Note: the PDK is modified. The flow below ran on ASAP7 with modified .lib files, in which the cells' delays, pin capacitances and power were randomly rescaled. The results are therefore not those of the original ASAP7. The other PDK files (.lef, .gds, wire RC) are unchanged.

**src/rtl/alu_ctrl_pkg.sv**
```systemverilog
// Shared definitions for the two-requester ALU sharing controller:
// op codes, flag bit positions and controller states.
package alu_ctrl_pkg;

  localparam int NOPS = 10;

  typedef enum logic [3:0] {
    OP_AND = 4'd0,
    OP_OR  = 4'd1,
    OP_ADD = 4'd2,
    OP_DIV = 4'd3,
    OP_SHL = 4'd4,
    OP_NOT = 4'd5,
    OP_SUB = 4'd6,
    OP_XOR = 4'd7,
    OP_LSH = 4'd8,
    OP_RSH = 4'd9
  } op_e;

  localparam int FLG_N = 3;
  localparam int FLG_Z = 2;
  localparam int FLG_C = 1;
  localparam int FLG_V = 0;

  typedef enum logic [1:0] {
    IDLE = 2'd0,
    EXEC = 2'd1,
    RESP = 2'd2
  } state_e;

endpackage

```
**src/rtl/alu_share_ctrl_rr_arb2.sv**
```systemverilog
// Two-way round-robin arbiter; a lone request always wins, a tie goes to
// the requester named by pointer.
module rr_arb2 (
  input  logic [1:0] request,
  input  logic       pointer,
  input  logic       enable,
  output logic [1:0] grant,
  output logic       index
);

  always_comb begin
    // NOTE: defaults first so every path assigns every output; no latches.
    grant = 2'b00;
    index = 1'b0;
    if (enable) begin
      case (request)
        2'b01: begin
          grant = 2'b01;
          index = 1'b0;
        end
        2'b10: begin
          grant = 2'b10;
          index = 1'b1;
        end
        2'b11: begin
          grant = pointer ? 2'b10 : 2'b01;
          index = pointer;
        end
        default: begin
          grant = 2'b00;
          index = 1'b0;
        end
      endcase
    end
  end

endmodule

```
**src/rtl/alu_share_ctrl.sv**
```systemverilog
// Time-shares one external combinational ALU between two requesters with
// round-robin grant, registered ALU inputs and per-requester chain carry.
module alu_share_ctrl
  import alu_ctrl_pkg::*;
#(
  parameter int W    = 8,
  parameter int NOPS = alu_ctrl_pkg::NOPS
) (
  input  logic                clk,
  input  logic                rst_n,
  input  logic [1:0]          req_valid,
  output logic [1:0]          req_ready,
  input  logic [1:0][3:0]     req_op,
  input  logic [1:0][W-1:0]   req_a,
  input  logic [1:0][W-1:0]   req_b,
  input  logic [1:0]          req_chain,
  output logic [1:0]          rsp_valid,
  input  logic [1:0]          rsp_ready,
  output logic [W-1:0]        rsp_result,
  output logic [3:0]          rsp_flags,
  output logic                rsp_err,
  output logic [W-1:0]        alu_a,
  output logic [W-1:0]        alu_b,
  output logic                alu_flag_in,
  output logic [3:0]          alu_control,
  input  logic [W-1:0]        alu_result,
  input  logic [3:0]          alu_flags
);

  localparam logic [4:0] OP_LIMIT = 5'(NOPS);

  state_e     state_q, state_d;
  logic [1:0] grant;
  logic       grant_idx;
  logic       g_q;
  logic       err_q;
  logic       rr_q;
  logic [1:0] carry_q;
  logic       handshake;

  rr_arb2 u_arb (
    .request (req_valid),
    .pointer (rr_q),
    .enable  (state_q == IDLE),
    .grant   (grant),
    .index   (grant_idx)
  );

  assign req_ready = grant;
  assign rsp_valid = (state_q == RESP) ? (g_q ? 2'b10 : 2'b01) : 2'b00;
  assign handshake = (state_q == RESP) && rsp_ready[g_q];

  always_ff @(posedge clk) begin
    // NOTE: sequential state uses non-blocking assignment only.
    if (!rst_n) state_q <= IDLE;
    else        state_q <= state_d;
  end

  always_comb begin
    state_d = state_q;
    case (state_q)
      IDLE:    if (|grant) state_d = EXEC;
      EXEC:    state_d = RESP;
      RESP:    if (handshake) state_d = IDLE;
      default: state_d = IDLE;
    endcase
  end

  // ALU inputs only change on accept, so the ALU sees stable operands in
  // EXEC and nothing toggles while a response waits.
  always_ff @(posedge clk) begin
    if (!rst_n) begin
      g_q         <= 1'b0;
      err_q       <= 1'b0;
      rr_q        <= 1'b0;
      carry_q     <= 2'b00;
      alu_a       <= '0;
      alu_b       <= '0;
      alu_control <= '0;
      alu_flag_in <= 1'b0;
      rsp_result  <= '0;
      rsp_flags   <= '0;
      rsp_err     <= 1'b0;
    end else begin
      if (state_q == IDLE && |grant) begin
        g_q         <= grant_idx;
        alu_a       <= req_a[grant_idx];
        alu_b       <= req_b[grant_idx];
        alu_control <= req_op[grant_idx];
        alu_flag_in <= req_chain[grant_idx] & carry_q[grant_idx];
        err_q       <= ({1'b0, req_op[grant_idx]} >= OP_LIMIT);
      end
      if (state_q == EXEC) begin
        rsp_result <= err_q ? '0 : alu_result;
        rsp_flags  <= err_q ? '0 : alu_flags;
        rsp_err    <= err_q;
      end
      if (handshake) begin
        if (!err_q) carry_q[g_q] <= rsp_flags[FLG_C];
        rr_q <= ~g_q;
      end
    end
  end

endmodule

```
**config.mk**
```make
export PLATFORM = asap7
export DESIGN_NAME = alu_share_ctrl
export DESIGN_NICKNAME = d
export VERILOG_FILES = /design/src/rtl/alu_ctrl_pkg.sv /design/src/rtl/alu_share_ctrl_rr_arb2.sv /design/src/rtl/alu_share_ctrl.sv
export SDC_FILE = /design/constraint.sdc
export NUM_CORES = 1
export LEC_CHECK = 0
export ABC_CLOCK_PERIOD_IN_PS = 460
export BUFFER_PORTS_ARGS = -buffer_cell BUFx2_ASAP7_75t_R
export CORE_MARGIN = 1.5
export CORE_UTILIZATION = 35
export CORNER = TC
export DETAILED_ROUTE_END_ITERATION = 7
export RECOVER_POWER = 100
export SKIP_LAST_GASP = 1
export SYNTH_ARGS = -nofsm -noshare
export SYNTH_HDL_FRONTEND = slang
export SYNTH_SLANG_ARGS = --single-unit
export TC_NLDM_LIB_FILES = /design/modified/asap7sc7p5t_AO_RVT_TT_nldm_211120.lib /design/modified/asap7sc7p5t_INVBUF_RVT_TT_nldm_220122.lib /design/modified/asap7sc7p5t_OA_RVT_TT_nldm_211120.lib /design/modified/asap7sc7p5t_SIMPLE_RVT_TT_nldm_211120.lib /design/modified/asap7sc7p5t_SEQ_RVT_TT_nldm_220123.lib
```
**constraint.sdc**
```tcl
# times in ps, capacitances in fF
create_clock -name clk -period 460 [get_ports clk]
set_input_delay 23 -clock clk [delete_from_list [all_inputs] [get_ports clk]]
set_output_delay 23 -clock clk [all_outputs]
set_load 0.5 [all_outputs]
```
**asap7_excerpts/config.mk**
```make
# Excerpt of asap7/config.mk
# The design's config.mk overrides what is set with ?=.
export DONT_USE_CELLS          = *x1p*_ASAP7* *xp*_ASAP7*
export DONT_USE_CELLS          += SDF* ICG*
export PLACE_DENSITY ?= 0.60
export MIN_ROUTING_LAYER       ?= M2
export MIN_CLK_ROUTING_LAYER   ?= M4
export MAX_ROUTING_LAYER       ?= M7
```
**asap7_excerpts/tech.lef**
```lef
# Excerpt of asap7/lef/asap7_tech_1x_201209.lef
LAYER M1
  TYPE ROUTING ;
  DIRECTION VERTICAL ;
  PITCH 0.036 ;
  WIDTH 0.018 ;
END M1
LAYER M2
  TYPE ROUTING ;
  DIRECTION HORIZONTAL ;
  WIDTH 0.018 ;
  PITCH 0.045 0.036 ;
END M2
LAYER M3
  TYPE ROUTING ;
  DIRECTION VERTICAL ;
  PITCH 0.036 ;
  WIDTH 0.018 ;
END M3
LAYER M4
  TYPE ROUTING ;
  DIRECTION HORIZONTAL ;
  PITCH 0.048 ;
  WIDTH 0.024 ;
END M4
LAYER M5
  TYPE ROUTING ;
  DIRECTION VERTICAL ;
  PITCH 0.048 ;
  WIDTH 0.024 ;
END M5
LAYER M6
  TYPE ROUTING ;
  DIRECTION HORIZONTAL ;
  PITCH 0.064 ;
  WIDTH 0.032 ;
END M6
LAYER M7
  TYPE ROUTING ;
  DIRECTION VERTICAL ;
  PITCH 0.064 ;
  WIDTH 0.032 ;
  TYPE ROUTING ;
  DIRECTION VERTICAL ;
END M7
# Excerpt of asap7/lef/asap7sc7p5t_28_R_1x_220121a.lef
SITE asap7sc7p5t
  CLASS CORE ;
  SIZE 0.054 BY 0.270 ;
END asap7sc7p5t
```
**asap7_excerpts/setRC.tcl**
```tcl
# Excerpt of asap7/setRC.tcl
# Resistance in kohm and capacitance in fF, per um of wire. Final timing uses extracted values instead.
set_layer_rc -layer M2 -resistance 4.62311E-02 -capacitance 1.84542E-01
set_layer_rc -layer M3 -resistance 3.63251E-02 -capacitance 1.53955E-01
set_layer_rc -layer M4 -resistance 2.03083E-02 -capacitance 1.89434E-01
set_layer_rc -layer M5 -resistance 1.93005E-02 -capacitance 1.71593E-01
set_layer_rc -layer M6 -resistance 1.18619E-02 -capacitance 1.76146E-01
set_layer_rc -layer M7 -resistance 1.25311E-02 -capacitance 1.47030E-01
set_wire_rc -signal -resistance 3.23151E-02 -capacitance 1.73323E-01
set_wire_rc -clock -resistance 5.13971E-02 -capacitance 1.44549E-01
```
**asap7_excerpts/modified/cells.lib**
```liberty
/* Modified .lib (not the original ASAP7 values) */
/* Excerpt of the modified library that the flow read. Cells: for some kinds of gate, the type with
   the most total area after synthesis of the first run. It also covers part of the worst setup path
   after layout of the first run. Delay tables are given for some arcs of that path, cut to the rows
   and columns near its slews and loads. Further tables are examples, with their first few index
   points only. All files have the units and conditions of the first. Everything else is left out.
   */
/* /design/modified/asap7sc7p5t_AO_RVT_TT_nldm_211120.lib (modified) */
library (asap7sc7p5t_AO_RVT_TT_nldm_211120) {
  delay_model : table_lookup;
  capacitive_load_unit (1,ff);
  leakage_power_unit : "1pW";
  time_unit : "1ps";
  voltage_unit : "1V";
  nom_voltage : 0.7;
  lu_table_template (delay_template_7x7_x1) {
    variable_1 : input_net_transition;
    variable_2 : total_output_net_capacitance;
  }
  cell (AO221x1_ASAP7_75t_R) {
    area : 0.1458;
    leakage_power () {
      value : 75.4455;
    }
    pin (Y) {
      direction : output;
      function : "(A1 * A2) + (B1 * B2) + (C)";
      timing () {
        related_pin : "A1";
        timing_sense : positive_unate;
        timing_type : combinational;
        cell_rise (delay_template_7x7_x1) {
          index_1 ("5, 10");
          index_2 ("0.72, 1.44");
          values ( \
            "36.6522, 42.0993", \
            "38.7146, 44.1569" \
          );
        }
      }
    }
    pin (A1) {
      direction : input;
      capacitance : 0.62764;
    }
    pin (A2) {
      direction : input;
      capacitance : 0.582016;
    }
    pin (B1) {
      direction : input;
      capacitance : 0.688722;
    }
    pin (B2) {
      direction : input;
      capacitance : 0.644989;
    }
    pin (C) {
      direction : input;
      capacitance : 0.640605;
    }
  }
}
/* /design/modified/asap7sc7p5t_INVBUF_RVT_TT_nldm_220122.lib (modified) */
library (asap7sc7p5t_INVBUF_RVT_TT_nldm_211120) {
  lu_table_template (delay_template_7x7_x1) {
    variable_1 : input_net_transition;
    variable_2 : total_output_net_capacitance;
  }
  cell (BUFx12f_ASAP7_75t_R) {
    area : 0.26244;
    pin (Y) {
      direction : output;
      function : "A";
      timing () {
        related_pin : "A";
        timing_sense : positive_unate;
        timing_type : combinational;
        cell_fall (delay_template_7x7_x1) {
          index_1 ("40, 80");
          index_2 ("11.52, 23.04, 46.08");
          values ( \
            "48.6403, 55.1822, 66.6207", \
            "62.1968, 69.0329, 80.7894" \
          );
        }
      }
    }
    pin (A) {
      direction : input;
      capacitance : 2.31945;
    }
  }
  cell (BUFx2_ASAP7_75t_R) {
    area : 0.0729;
    leakage_power () {
      value : 88.6769;
    }
    pin (Y) {
      direction : output;
      function : "A";
      timing () {
        related_pin : "A";
        timing_sense : positive_unate;
        timing_type : combinational;
        cell_rise (delay_template_7x7_x1) {
          index_1 ("5, 10, 20");
          index_2 ("1.44, 2.88");
          values ( \
            "27.7653, 33.2014", \
            "30.6799, 36.0017", \
            "35.9765, 41.3343" \
          );
        }
      }
    }
    pin (A) {
      direction : input;
      capacitance : 0.528936;
    }
  }
  cell (INVx1_ASAP7_75t_R) {
    area : 0.04374;
    leakage_power () {
      value : 41.4386;
    }
    pin (Y) {
      direction : output;
      function : "!A";
      timing () {
        related_pin : "A";
        timing_sense : negative_unate;
        timing_type : combinational;
        cell_rise (delay_template_7x7_x1) {
          index_1 ("20, 40, 80");
          index_2 ("2.88, 5.76, 11.52");
          values ( \
            "24.7626, 37.9753, 64.3989", \
            "33.0362, 46.7554, 73.1402", \
            "45.3266, 63.5539, 91.2052" \
          );
        }
      }
    }
    pin (A) {
      direction : input;
      capacitance : 0.551736;
    }
  }
}
/* /design/modified/asap7sc7p5t_OA_RVT_TT_nldm_211120.lib (modified) */
library (asap7sc7p5t_OA_RVT_TT_nldm_211120) {
  lu_table_template (delay_template_7x7_x1) {
    variable_1 : input_net_transition;
    variable_2 : total_output_net_capacitance;
  }
  power_lut_template (power_template_7x7_x1) {
    variable_1 : input_transition_time;
    variable_2 : total_output_net_capacitance;
  }
  cell (OA211x2_ASAP7_75t_R) {
    area : 0.11664;
    leakage_power () {
      value : 169.537;
    }
    pin (Y) {
      direction : output;
      function : "(A1 * B * C) + (A2 * B * C)";
      timing () {
        related_pin : "A1";
        timing_sense : positive_unate;
        timing_type : combinational;
        cell_rise (delay_template_7x7_x1) {
          index_1 ("5, 10, 20");
          index_2 ("1.44, 2.88, 5.76");
          values ( \
            "31.259, 36.2338, 44.5396", \
            "32.9333, 37.9142, 46.2102", \
            "36.6109, 41.5739, 49.8454" \
          );
        }
      }
      internal_power () {
        related_pin : "C";
        when : "(!A1 * A2 * B)";
        rise_power (power_template_7x7_x1) {
          index_1 ("5, 10, 20");
          index_2 ("1.44, 2.88, 5.76");
          values ( \
            "0.313816, 0.324124, 0.337294", \
            "0.310529, 0.321069, 0.335144", \
            "0.308188, 0.31792, 0.331148" \
          );
        }
      }
    }
    pin (A1) {
      direction : input;
      capacitance : 0.497854;
    }
    pin (A2) {
      direction : input;
      capacitance : 0.527246;
    }
    pin (B) {
      direction : input;
      capacitance : 0.401688;
    }
    pin (C) {
      direction : input;
      capacitance : 0.412543;
    }
  }
}
/* /design/modified/asap7sc7p5t_SIMPLE_RVT_TT_nldm_211120.lib (modified) */
library (asap7sc7p5t_SIMPLE_RVT_TT_nldm_211120) {
  lu_table_template (delay_template_7x7_x1) {
    variable_1 : input_net_transition;
    variable_2 : total_output_net_capacitance;
  }
  power_lut_template (power_template_7x7_x1) {
    variable_1 : input_transition_time;
    variable_2 : total_output_net_capacitance;
  }
  cell (AND3x1_ASAP7_75t_R) {
    area : 0.08748;
    leakage_power () {
      value : 109.828;
    }
    pin (Y) {
      direction : output;
      function : "(A * B * C)";
      timing () {
        related_pin : "B";
        timing_sense : positive_unate;
        timing_type : combinational;
        cell_rise (delay_template_7x7_x1) {
          index_1 ("40, 80");
          index_2 ("0.72, 1.44");
          values ( \
            "33.8865, 38.193", \
            "40.424, 44.7595" \
          );
        }
      }
      internal_power () {
        related_pin : "C";
        rise_power (power_template_7x7_x1) {
          index_1 ("5, 10");
          index_2 ("0.72, 1.44, 2.88");
          values ( \
            "0.157686, 0.164564, 0.171957", \
            "0.1525, 0.159064, 0.166501" \
          );
        }
      }
    }
    pin (A) {
      direction : input;
      capacitance : 0.766682;
    }
    pin (B) {
      direction : input;
      capacitance : 0.71892;
    }
    pin (C) {
      direction : input;
      capacitance : 0.717977;
    }
  }
  cell (NAND3x2_ASAP7_75t_R) {
    area : 0.2916;
    leakage_power () {
      value : 299.483;
    }
    pin (Y) {
      direction : output;
      function : "(!A) + (!B) + (!C)";
      timing () {
        related_pin : "A";
        timing_sense : negative_unate;
        timing_type : combinational;
        cell_rise (delay_template_7x7_x1) {
          index_1 ("5, 10");
          index_2 ("1.44, 2.88, 5.76");
          values ( \
            "14.6162, 19.2867, 28.0897", \
            "17.0608, 21.7505, 30.635" \
          );
        }
      }
    }
    pin (A) {
      direction : input;
      capacitance : 2.30014;
    }
    pin (B) {
      direction : input;
      capacitance : 2.2484;
    }
    pin (C) {
      direction : input;
      capacitance : 2.07466;
    }
  }
  cell (NOR2x1_ASAP7_75t_R) {
    area : 0.08748;
    leakage_power () {
      value : 71.3946;
    }
    pin (Y) {
      direction : output;
      function : "(!A * !B)";
      timing () {
        related_pin : "A";
        timing_sense : negative_unate;
        timing_type : combinational;
        cell_rise (delay_template_7x7_x1) {
          index_1 ("5, 10");
          index_2 ("0.72, 1.44, 2.88");
          values ( \
            "15.1937, 19.7867, 28.835", \
            "17.6552, 22.2845, 31.3798" \
          );
        }
      }
    }
    pin (A) {
      direction : input;
      capacitance : 0.89121;
    }
    pin (B) {
      direction : input;
      capacitance : 0.90529;
    }
  }
  cell (OR3x1_ASAP7_75t_R) {
    area : 0.08748;
    leakage_power () {
      value : 69.1505;
    }
    pin (Y) {
      direction : output;
      function : "(A) + (B) + (C)";
      timing () {
        related_pin : "A";
        timing_sense : positive_unate;
        timing_type : combinational;
        cell_rise (delay_template_7x7_x1) {
          index_1 ("5, 10");
          index_2 ("0.72, 1.44");
          values ( \
            "20.0901, 24.7111", \
            "22.6204, 27.2327" \
          );
        }
      }
    }
    pin (A) {
      direction : input;
      capacitance : 0.526443;
    }
    pin (B) {
      direction : input;
      capacitance : 0.492225;
    }
    pin (C) {
      direction : input;
      capacitance : 0.49248;
    }
  }
}
/* /design/modified/asap7sc7p5t_SEQ_RVT_TT_nldm_220123.lib (modified) */
library (asap7sc7p5t_SEQ_RVT_TT_nldm_220123) {
  lu_table_template (delay_template_7x7) {
    variable_1 : input_net_transition;
    variable_2 : total_output_net_capacitance;
  }
  power_lut_template (passive_power_template_7x1) {
    variable_1 : input_transition_time;
  }
  cell (DFFHQNx1_ASAP7_75t_R) {
    area : 0.2916;
    leakage_power () {
      value : 243.521;
    }
    pin (QN) {
      direction : output;
      function : "IQN";
    }
    pin (CLK) {
      direction : input;
      capacitance : 0.493725;
      internal_power () {
        when : "(!D * !QN)";
        fall_power (passive_power_template_7x1) {
          index_1 ("5, 10, 20");
          values ( \
            "0.545145, 0.541885, 0.536281" \
          );
        }
      }
    }
    pin (D) {
      direction : input;
      capacitance : 0.581175;
    }
    ff (IQN,IQNN) {
      clocked_on : "CLK";
      next_state : "!D";
    }
  }
  cell (DFFHQNx2_ASAP7_75t_R) {
    area : 0.30618;
    pin (QN) {
      direction : output;
      function : "IQN";
      timing () {
        related_pin : "CLK";
        timing_sense : non_unate;
        timing_type : rising_edge;
        cell_fall (delay_template_7x7) {
          index_1 ("40, 80");
          index_2 ("1.44, 2.88, 5.76");
          values ( \
            "131.31, 142.999, 161.229", \
            "146.462, 158.161, 176.392" \
          );
        }
      }
    }
    pin (CLK) {
      direction : input;
      capacitance : 0.493853;
    }
    pin (D) {
      direction : input;
      capacitance : 0.58139;
    }
    ff (IQN,IQNN) {
      clocked_on : "CLK";
      next_state : "!D";
    }
  }
}
```
Results with the modified .lib:
# Yosys cells after proc, flatten, opt, wreduce, memory -nomap -nowiden
# Index checks and enable logic that the tools add are counted.
# totals
memories	0
in_bits	60
ff_bits	41
mem_bits_ro	0
latchBits	0
elab_cells	60
output_inout_bits	38
ram_bits	0
# op_classes
mux	27
n_mul	0
n_div	0
n_reduce_logical	7
bitwise_logic	3
shifts	0
n_eq_ne	7
order_cmp	4
add_sub_neg	0
# ops
op	count
$mux 8	5
$mux 2	6
$mux 4	3
$pmux 2 s3	2
$mux 1	8
$eq 2x2->1 const B	3
$eq 2x1->1 const B	2
$ge 4x4->1 const B	1
$lt 1x2->1 const B	2
$ne 2x2->1 const B	2
$reduce_and 2->1	2
$logic_and 1x1->1	3
$bwmux 2	1
$logic_not 2->1	1
$not 1->1	2
$pmux 1 s2	1
$reduce_or 2->1	1
$and 1x1->1	1
$demux 1 s1	1
$ge 1x1->1 const B	1

# Logic depth before layout (Yosys ltp)
# Gate-level depths: netlist of the first run.
# logic_depth
word_depth	6
ltp_mapped	7

# By module
# From an unflattened synthesis of the first run, not the netlist that was laid out.
# unflattened
cells_unflattened	254
area_unflattened_um2	29.802
# by_module_without_submodules
module	cells_per_inst	seq_area_each_um2	instances	area_each_um2
alu_share_ctrl	249	11.956	1	29.379
rr_arb2	5	0.000	1	0.423

# Worst setup path before layout of the first run
# No wires, ideal clock.
# synth_timing
path_kind	register to register
startpoint	register state_q[0]
endpoint	register alu_a[3]
t_required_ps	420.1
path_stages_with_launch	7
setup_time_ps	39.9
setup_slack_ps	91.8
arrival_time_ps	328.3
path_cell_list	DFFHQNx1 BUFx6f AND2x4 NAND3x2 BUFx6f AO221x1 OA211x2
# synth_via
elab_chain_cells	4
word_cells_on_any_way	7
cone_classes	mux (4); reduce/logical (3)
# synth_rtl
element	line	text
from (decl)	alu_share_ctrl.sv:32	state_e state_q, state_d;
from (signal assigned)	alu_share_ctrl.sv:56	else state_q <= state_d;
$logic_not 2->1 (*)	alu_share_ctrl.sv:44, alu_share_ctrl.sv:85	
$mux 1 / $mux 2 (equally long branches)	alu_share_ctrl_rr_arb2.sv:15	if (enable) begin
$mux 8 (implied by the code) / $reduce_or 2->1 (equally long branches)	alu_share_ctrl.sv:87, alu_share_ctrl.sv:85	
$mux 8 (implied by the code) / $logic_and 1x1->1 (equally long branches)	alu_share_ctrl.sv:87, alu_share_ctrl.sv:85	
to (signal assigned)	alu_share_ctrl.sv:87	alu_a <= req_a[grant_idx];
to (decl)	alu_share_ctrl.sv:22	output logic [W-1:0] alu_a,
# Every way passes the cells marked *; elsewhere a longest branch is shown, timed or not. The select of a mux whose other input is x is not followed.
# A chain may end at the register's enable or synchronous reset.

# Worst setup path after layout of the first run
# layout_timing
startpoint	register state_q[1]
endpoint	output port rsp_valid[0]
# layout_via
elab_chain_cells	2
# layout_rtl
element	line	text
$eq 2x2->1	alu_share_ctrl.sv:50	assign rsp_valid = (state_q == RESP) ? (g_q ? 2'b10 : 2'b01) : 2'b00;
$mux 2	alu_share_ctrl.sv:50	
to (decl)	alu_share_ctrl.sv:17	output logic [1:0] rsp_valid,
# No other way between the ends.

# Use of the excerpt's cells after synthesis of the first run
# synth_cells_by_type
cell	count	total_area_um2
DFFHQNx1	41	11.956
AND3x1	36	3.149
OA211x2	26	3.033
AO221x1	20	2.916
INVx1	44	1.925
BUFx2	16	1.166
NOR2x1	13	1.137
NAND3x2	1	0.292
OR3x1	2	0.175
other types (12)	45	4.753
total	244	30.501

# Cell delays on the worst setup path of the routed design of the first run
# With extracted wires. A load is pins plus wire; the timer also models wire resistance, so a delay can differ from the table's value at that load.
# layout_launch
path_kind	register to output
launch_clk_at_ps	91.9
# layout_path_arcs
cell	pins	edge_in_out	input_wire_delay_ps	input_slew_ps	fanout	load_fF	cell_delay_ps
DFFHQNx2	CLK->QN	rise->fall	0.0	62.2	2	3.75	156.8
BUFx12f	A->Y	fall->fall	0.2	66.1	24	20.50	61.7
INVx1	A->Y	fall->rise	1.3	34.3	6	4.23	36.8
AND3x1	B->Y	rise->rise	0.5	52.0	1	0.74	35.9
BUFx2	A->Y	rise->rise	0.1	16.9	1	0.77	31.8
# layout_path_end
arrival_time_ps	417.0
t_required_ps	437.0
setup_slack_ps	20.0

Results with the modified .lib:
==> results.json, run 1 <==
{
  "status": "finished, final reports clean",
  "hold_viol": 0,
  "seqPwrFrac_pct": 35.1,
  "ios": 98,
  "cts.sinks": 41,
  "hold-worst-slack_ps": 4.94,
  "switching_share_pct": 27.8,
  "vias": 2794,
  "crit_chain": "BUFx12f > INVx1 > AND3x1 > BUFx2",
  "synth-seq-area-share_pct": 39.2,
  "worstMarginPinSlew_ps": 216,
  "clock_skew_ps": 7.19,
  "vdd_drop_max_mv": 2.04,
  "die_area_um2": 152,
  "pre_cts_ws_ps": 59.3,
  "worstReg2RegStart": "state_q[1]",
  "die_x_um": 12.3,
  "period_minus_slack_ps": 440,
  "num_rows": 34,
  "dr.pass1.iters": 4,
  "gp_congestion": 0.507,
  "finish.instance_area_um2": 44.0,
  "portBuffers": 97,
  "yosysWarnings": 1,
  "crit_arrival_ps": 417,
  "cts_tree": "done",
  "path_clk_slew_ps": 63,
  "fin_setup_tns_ps": 0,
  "regToRegSetupSlack_ps": 22,
  "grt_pass1_vias": 2732,
  "worst-path-buf-inv": 3,
  "ys_types": 21,
  "setup_viol": 0,
  "crit_type": "reg2out",
  "path_depth": 4,
  "nNetsFinal": 461,
  "initial_core_util_pct": 35.8,
  "routed_wl_um": 839,
  "rr_worst_depth": 5,
  "wl_m2_um": 334,
  "drv_cap": 0,
  "fmax_mhz": 2270,
  "synth_area_um2": 30.5,
  "cts_buffers": 5,
  "via_per_inst": 5.94,
  "synth_top_area_share_pct": 39.2,
  "power_density_mw_per_mm2": 8410,
  "dp_hpwl_um": 577,
  "path_delay_family": "flip-flops",
  "grt_max_degree": 42,
  "internal-power_uw": 267,
  "max_stage_delay_ps": 157,
  "power.share.clock_pct": 17.6,
  "crit_fanout": 24,
  "switchingPower_uw": 103,
  "drt_iter0_drc": 119,
  "syn_inst": 244,
  "die_y_um": 12.3,
  "drv_slew": 0,
  "coreArea_um2": 85.3,
  "start_kind": "flip-flop",
  "route.m4.wl_um": 83,
  "post-cts-setup-buffers": 0,
  "insertion_delay_ps": 92,
  "slowest_stage": "DFFHQNx2",
  "h-tree-depth": 2,
  "hp-class": "in2reg",
  "ys_seq_elements": 41,
  "grt_first_pass_wirelength_mm": 1.28,
  "critPathCapture": "rsp_valid[0]",
  "period_share_pct": 95.7,
  "reg2reg_to": "alu_b[1]",
  "rsz0062_at_grt": "no",
  "startpoint": "state_q[1]",
  "syn2layout_area_growth_pct": 44.4,
  "drc": 0,
  "overflow": 0,
  "relSlewSlack_pct": 32.6,
  "grtUsageTotal_pct": 6.46,
  "fin_ws_ps": 20.0,
  "syn-num-nets": 304,
  "ctsRootBufferMaster": "BUFx2",
  "wl_per_cell_um": 1.79,
  "synth.area.top_cells": "DFFHQNx1 39%, AND3x1 10%, OA211x2 9.9%",
  "cts_buffer_depth": 2,
  "antenna_cells": 0,
  "leakagePower_nw": 33.7,
  "drive_above_1_share_pct": 59.5,
  "crit_path_end_kind": "output port",
  "combPwrFrac_pct": 47.3,
  "syn_avg_cell_area_um2": 0.125,
  "wl_m3_um": 350,
  "yosysTopAreaCell": "DFFHQNx1",
  "worstPathRequired_ps": 437,
  "antenna_left": 0,
  "dpl_cell_area_um2": 37.8
}
## stage by stage
step | util (%) | total power [mW] | cells
finish | 51.6 | 0.370 | 470
global route | 51.6 | 0.383 | 470
CTS | 51.0 | 0.369 | 466
detailed placement | 44.4 | 0.284 | 390
global placement | 44.4 | 0.284 | 390
floorplan | - | 0.253 | 244
## Yosys cell counts
| cell type | n |
|---|---|
| OR3x1 | 2 |
| INVx1 | 44 |
| BUFx2 | 16 |
| AND3x1 | 36 |
| AND2x4 | 1 |
| AO221x1 | 20 |
| INVx3 | 1 |
| OR5x1 | 1 |
| BUFx6f | 5 |
| DFFHQNx1 | 41 |
| NAND2x1 | 3 |
| AND5x1 | 2 |
| BUFx4f | 1 |
| OA211x2 | 26 |
| BUFx3 | 1 |
| AO21x1 | 2 |
| AND2x2 | 4 |
| OAI21x1 | 1 |
| OA21x2 | 23 |
| NAND3x2 | 1 |
| NOR2x1 | 13 |
## area by class of cell
cell class / instances / area [um2]
Clock inverter: 1 / 0.0875
Inverter: 45 / 2.00
Timing Repair Buffer: 172 / 12.8
Sequential cell: 41 / 12.0
Multi-Input combinational cell: 136 / 14.7
Clock buffer: 7 / 0.554
Fill cell: 494 / 41.2
Tap cell: 68 / 1.98
## logic make-up (layout without fill, tap and decap cells)
| group | Yosys count | count (layout) | share of synthesized area (%) |
|---|---|---|---|
| buf+inv | 68 | 225 | 13.4 |
| flops | 41 | 41 | 39.2 |
| compound gates | 72 | 72 | 28.2 |
| simple gates | 63 | 64 | 19.2 |
## flip-flops by register name (all words and copies together) (netlist names)
| register | count |
|---|---|
| alu_a | 8 |
| alu_b | 8 |
| alu_control | 4 |
| alu_flag_in | 1 |
| carry_q | 2 |
| err_q | 1 |
| g_q | 1 |
| rr_q | 1 |
| rsp_err | 1 |
| rsp_flags | 4 |
| rsp_result | 8 |
| state_q | 2 |
## tightest hold or removal path: cells and delay by family
kind	cells	cell delay (ps)
AND/OR/NAND/NOR	1	20
AO/OA/AOI/OAI	2	73
buffers and inverters	1	26
## per-layer routing
metal	GRT usage (%)	share of wire (%)
M7	0	0
M6	0	0
M5	3.31	8.2
M4	2.40	9.9
M3	11.6	42
M2	14.5	40
## cell usage in the layout (no fill, tap or decap), types with 2 or more instances in the layout
cell type and n:
BUFx2 175, INVx1 44, DFFHQNx1 39, AND3x1 36, OA211x2 26, OA21x2 23
AO221x1 20, NOR2x1 13, AND2x2 4, AND5x1 2, NAND2x1 2, OR3x1 2
AO21x1 2, BUFx3 2, DFFHQNx2 2
## power groups by stage
stage	Clock (mW)	Sequential, mW	Combinational [mW]
6_report	0.0652	0.130	0.175
5_1_grt	0.0691	0.131	0.183
4_1_cts	0.0661	0.130	0.174
3_5_place_dp	0	0.134	0.150
3_3_place_gp	0	0.134	0.150
2_1_floorplan	0	0.133	0.119
## worst min-delay path by stage
stage	start	endpoint	slack, ps	depth (start not counted)
after floorplan	rst_n	err_q	38	2
after detailed placement	alu_flags[0]	rsp_flags[0]	75	3
after global routing	req_op[5]	alu_control[1]	1	4
after CTS	req_op[4]	alu_control[0]	0.02	4
after global placement	alu_flags[0]	rsp_flags[0]	74	3
final	req_op[5]	alu_control[1]	5	4
## repair_timing
action | 4_1_cts | 5_1_grt
resized for setup | 2 | 2
pin swaps | 0 | 1
cloned | 0 | 1
endpoints found under the setup margin | 2 | 2
hold buffers | 68 | 3
endpoints found under the hold margin | 38 | 3
No activity file was read; power rests on OpenSTA's default activity.
==> inputs of run 2 (changes only) <==
--- a/config.mk
+++ b/config.mk
@@ -12,6 +12,7 @@
 export CORNER = TC
 export DETAILED_ROUTE_END_ITERATION = 7
 export RECOVER_POWER = 100
+export SETUP_SLACK_MARGIN = 30.0
 export SKIP_LAST_GASP = 1
 export SYNTH_ARGS = -nofsm -noshare
 export SYNTH_HDL_FRONTEND = slang
Results with the modified .lib:
==> results.json, run 2 (synthesis gave the netlist of run 1 again) <==
{
  "status": "finished, final reports clean",
  "drive_above_1_share_pct": 59.5,
  "pre_cts_ws_ps": 59.3,
  "cts_buffers": 5,
  "via_per_inst": 6.07,
  "wl_m3_um": 372,
  "grtUsageTotal_pct": 6.84,
  "coreArea_um2": 85.3,
  "fin_util_pct": 51.8,
  "worstMarginPinSlew_ps": 212,
  "nNetsFinal": 466,
  "crit_arrival_ps": 404,
  "grt_pass1_vias": 2852,
  "fmax_mhz": 2340,
  "ios": 98,
  "power_density_mw_per_mm2": 8190,
  "final_cell_mix": "178 x BUFx2, 45 x INVx1, 39 x DFFHQNx1",
  "rsz0062_at_grt": "no",
  "crit_type": "reg2out",
  "clock_skew_ps": 7.27,
  "grt_max_degree": 42,
  "dr.pass1.iters": 4,
  "worstPathRequired_ps": 437,
  "antenna_cells": 0,
  "max_stage_delay_ps": 145,
  "dp.cells": 390,
  "grt_first_pass_wirelength_mm": 1.35,
  "crit_fanout": 6,
  "die_area_um2": 152,
  "hold_viol": 0,
  "wl_m2_um": 333,
  "die_x_um": 12.3,
  "overflow": 0,
  "die_y_um": 12.3,
  "wl_per_cell_um": 1.82,
  "insertion_delay_ps": 92,
  "start_kind": "flip-flop",
  "routed_wl_um": 865,
  "vdd_drop_max_mv": 2.00,
  "slowest_stage": "DFFHQNx2",
  "portBuffers": 97,
  "cts_tree": "done",
  "route.m4.wl_um": 92,
  "drv_slew": 0,
  "hold-worst-slack_ps": 5.51,
  "crit_chain": "BUFx4 > INVx1 > AND3x1 > BUFx2",
  "final_cells": 475,
  "antenna_left": 0,
  "reg.largest.list": "alu_a (8), alu_b (8), rsp_result (8)",
  "crit_path_end_kind": "output port",
  "ctsRootBufferMaster": "BUFx2",
  "drv_cap": 0,
  "drc": 0,
  "total_power_uw": 362,
  "final_common_cell": "BUFx2",
  "period_share_pct": 92.8,
  "cts_buffer_depth": 2,
  "setup_viol": 0,
  "path_clk_slew_ps": 63,
  "num_rows": 34,
  "hp-class": "in2reg",
  "leakagePower_nw": 33.6,
  "relSlewSlack_pct": 33.7,
  "gp_congestion": 0.507,
  "fin_ws_ps": 33.1,
  "cts.sinks": 41,
  "period_minus_slack_ps": 427,
  "fin_setup_tns_ps": 0,
  "finish.instance_area_um2": 44.2,
  "drt_iter0_drc": 115,
  "vias": 2881,
  "dpl_cell_area_um2": 37.8,
  "h-tree-depth": 2,
  "syn2layout_area_growth_pct": 44.8,
  "dp_hpwl_um": 577,
  "initial_core_util_pct": 35.8
}
[run 2: final timing paths]
path,from,endpoint,slack (ps),depth (start not counted)
setup reg to reg,state_q[1],rsp_result[6],35,5
hold reg to reg,alu_control[0],alu_control[0],119,2
hold / removal,req_op[5],alu_control[1],6,4
setup / recovery,state_q[1],rsp_valid[0],33,4
[run 2: cell type report]
class / count / area [um2]
well taps: 68 / 1.98
clock inverters: 1 / 0.0875
inverters: 45 / 1.97
flip-flops and latches: 41 / 12.0
clock buffers: 7 / 0.554
multi-input cells: 136 / 14.6
repair buffers: 177 / 13.0
fillers: 490 / 41.1
[run 2: repair_timing]
item                       4_1_cts  5_1_grt
hold buffers                    71        1
setup buffers                    3        0
gates resized for setup          3        2
cloned                           2        0
setup endpoints to repair        3        6
pin swaps                        1        1
hold endpoints to repair        38        1
[run 2: worst max-delay path: cells and delay by family, from the launching register on]
family | cells | cell delay (ps)
DFF | 1 | 145
buffers and inverters | 3 | 131
and+or+nand+nor | 1 | 36
[run 2: where the power goes]
part	total, mW	switching [mW]	internal (mW)	leakage, nW
clock network	0.0648	0.0360	0.0288	0.438
logic	0.167	0.0595	0.108	23.2
registers	0.129	0.00622	0.123	9.88
total	0.362	0.102	0.260	33.6
[run 2: layer usage]
| metal | global-route usage [%] | vias to the layer above | part of all wire (%) |
|---|---|---|---|
| M5 | 3.14 | 0 | 7.7 |
| M4 | 2.34 | 61 | 11 |
| M7 | 0 | - | 0 |
| M3 | 13.1 | 197 | 43 |
| M6 | 0 | 0 | 0 |
| M2 | 14.9 | 1449 | 38 |
| M1 | - | 1174 | - |
==> inputs of run 3 (changes only) <==
==> constraint.sdc (replaced) <==
# times in ps, capacitances in fF
create_clock -name clk -period 460 [get_ports clk]
set_input_delay 92 -clock clk [delete_from_list [all_inputs] [get_ports clk]]
set_output_delay 92 -clock clk [all_outputs]
set_load 0.5 [all_outputs]
Results with the modified .lib:
==> results.json, run 3 (synthesis gave the netlist of run 1 again) <==
{
  "reg.largest.list": "alu_a (8), alu_b (8), rsp_result (8)",
  "setup_viol": 4,
  "hold_viol": 0,
  "crit_path_end_kind": "output port",
  "nFillCells": 509,
  "die_x_um": 12.3,
  "grtUsageTotal_pct": 6.29,
  "grt_first_pass_wirelength_mm": 1.21,
  "crit_chain": "AND2x4 > OA211x2 > BUFx3",
  "period_share_pct": 103,
  "drc": 0,
  "die_area_um2": 152,
  "dp_hpwl_um": 573,
  "wl_m2_um": 317,
  "ios": 98,
  "wl_per_cell_um": 2.00,
  "crit_type": "reg2out",
  "leakagePower_nw": 31.8,
  "ctsRootBufferMaster": "BUFx2",
  "antenna_cells": 0,
  "worstHoldStart": "alu_flags[3]",
  "grt_max_degree": 42,
  "power.share.clock_pct": 17.2,
  "start_kind": "flip-flop",
  "wl_m3_um": 346,
  "vdd_drop_max_mv": 1.80,
  "seqPwrFrac_pct": 36.9,
  "rsz0062_at_grt": "yes",
  "slowest_stage": "DFFHQNx2",
  "syn2layout_area_growth_pct": 30.8,
  "portBuffers": 97,
  "startpoint": "state_q[1]",
  "crit_fanout": 4,
  "worstPathRequired_ps": 368,
  "drt_iter0_drc": 105,
  "vias": 2555,
  "num_rows": 34,
  "violations": "setup timing",
  "combPwrFrac_pct": 45.9,
  "nNetsFinal": 397,
  "power_density_mw_per_mm2": 8850,
  "initial_core_util_pct": 35.8,
  "fmax_mhz": 2100,
  "grt_pass1_vias": 2369,
  "period_minus_slack_ps": 476,
  "hp-class": "in2reg",
  "cts.sinks": 41,
  "crit_arrival_ps": 384,
  "coreArea_um2": 85.3,
  "cts_buffers": 5,
  "regToRegSetupSlack_ps": 2,
  "drv_slew": 0,
  "final_cells": 406,
  "path_clk_slew_ps": 63,
  "via_per_inst": 6.29,
  "dr.pass1.iters": 4,
  "switchingPower_uw": 101,
  "drv_cap": 0,
  "final_cell_mix": "101 x BUFx2, 43 x INVx1, 39 x DFFHQNx1",
  "overflow": 0,
  "switching_share_pct": 28.7,
  "h-tree-depth": 2,
  "worstReg2RegStart": "state_q[1]",
  "worstMarginPinSlew_ps": 217,
  "final_common_cell": "BUFx2",
  "antenna_left": 0,
  "cts_tree": "done",
  "routed_wl_um": 814,
  "dp.cells": 389,
  "total_power_uw": 353,
  "status": "complete, but fails checks",
  "max_stage_delay_ps": 161,
  "relSlewSlack_pct": 32.1,
  "hold-worst-slack_ps": 22.1,
  "clock_skew_ps": 8.68,
  "drive_above_1_share_pct": 52.4,
  "die_y_um": 12.3,
  "route.m4.wl_um": 88,
  "cts_buffer_depth": 2,
  "gp_congestion": 0.526,
  "fin_ws_ps": -15.8,
  "insertion_delay_ps": 93,
  "internal-power_uw": 252
}
## run 3: changes by cell type in the layout (fill, tap and decap cells not counted), moves of 2 or more
cell     before  now
BUFx3         3   10
BUFx12f       0    2
INVx3         0    2
BUFx2       178  101
INVx1        45   43
## run 3: cell type report
cell class / count / area (um2) / share of cell area [%]
multi-input cells: 136 / 14.8 / 37.1
clock inverters: 2 / 0.160 / 0.402
repair buffers: 108 / 8.43 / 21.1
flip-flops and latches: 41 / 12.0 / 30.0
inverters: 45 / 2.10 / 5.26
clock buffers: 6 / 0.437 / 1.10
well taps: 68 / 1.98 / 4.97
## run 3: worst max-delay path, delay by kind of cell (launching register included)
kind / cells / cell delay (ps)
AOI/OAI and AO/OA: 1 / 49
buffers and inverters: 1 / 35
and+or+nand+nor: 1 / 45
DFF: 1 / 161
## run 3: power by group through the flow
stage               clock network, mW  logic [mW]  registers (mW)
detailed placement                  0       0.149           0.134
CTS                            0.0626       0.160           0.130
finish                         0.0607       0.162           0.130
floorplan                           0       0.119           0.133
global route                   0.0653       0.169           0.131
global placement                    0       0.149           0.134
## run 3: final timing paths
check                        to  cells after the start
setup / recovery   req_ready[0]                      3
hold / removal     rsp_flags[3]                      3
setup reg to reg  rsp_result[6]                      5
hold reg to reg        alu_a[2]                      2
## run 3: repair_timing
action,in CTS,in global routing
pin swaps,2,2
cloned,2,0
resized for setup,13,8
setup buffers,6,1
endpoints found under the setup margin,4,37
endpoints found under the hold margin,0,0
hold buffers,0,0
## run 3: per-layer routing
layer | global-route usage [%] | part of all wire, % | vias to the layer above
M2 | 14.1 | 39 | 1283
M1 | - | - | 1035
M4 | 2.66 | 11 | 59
M3 | 11.2 | 43 | 178
M7 | 0 | 0 | -
M5 | 3.06 | 7.6 | 0
M6 | 0 | 0 | 0
## run 3: per-stage QoR
step                utilization [%]  worst slack (ps)  setup TNS (ps)  cell area (um2)
global route                   46.8             -30.6            -147             39.9
global placement               44.3              46.3               0             37.7
CTS                            46.4             -18.0           -59.2             39.5
floorplan                         -              71.5               0             30.5
detailed placement             44.3              43.8               0             37.7
finish                         46.8             -15.8           -50.4             39.9
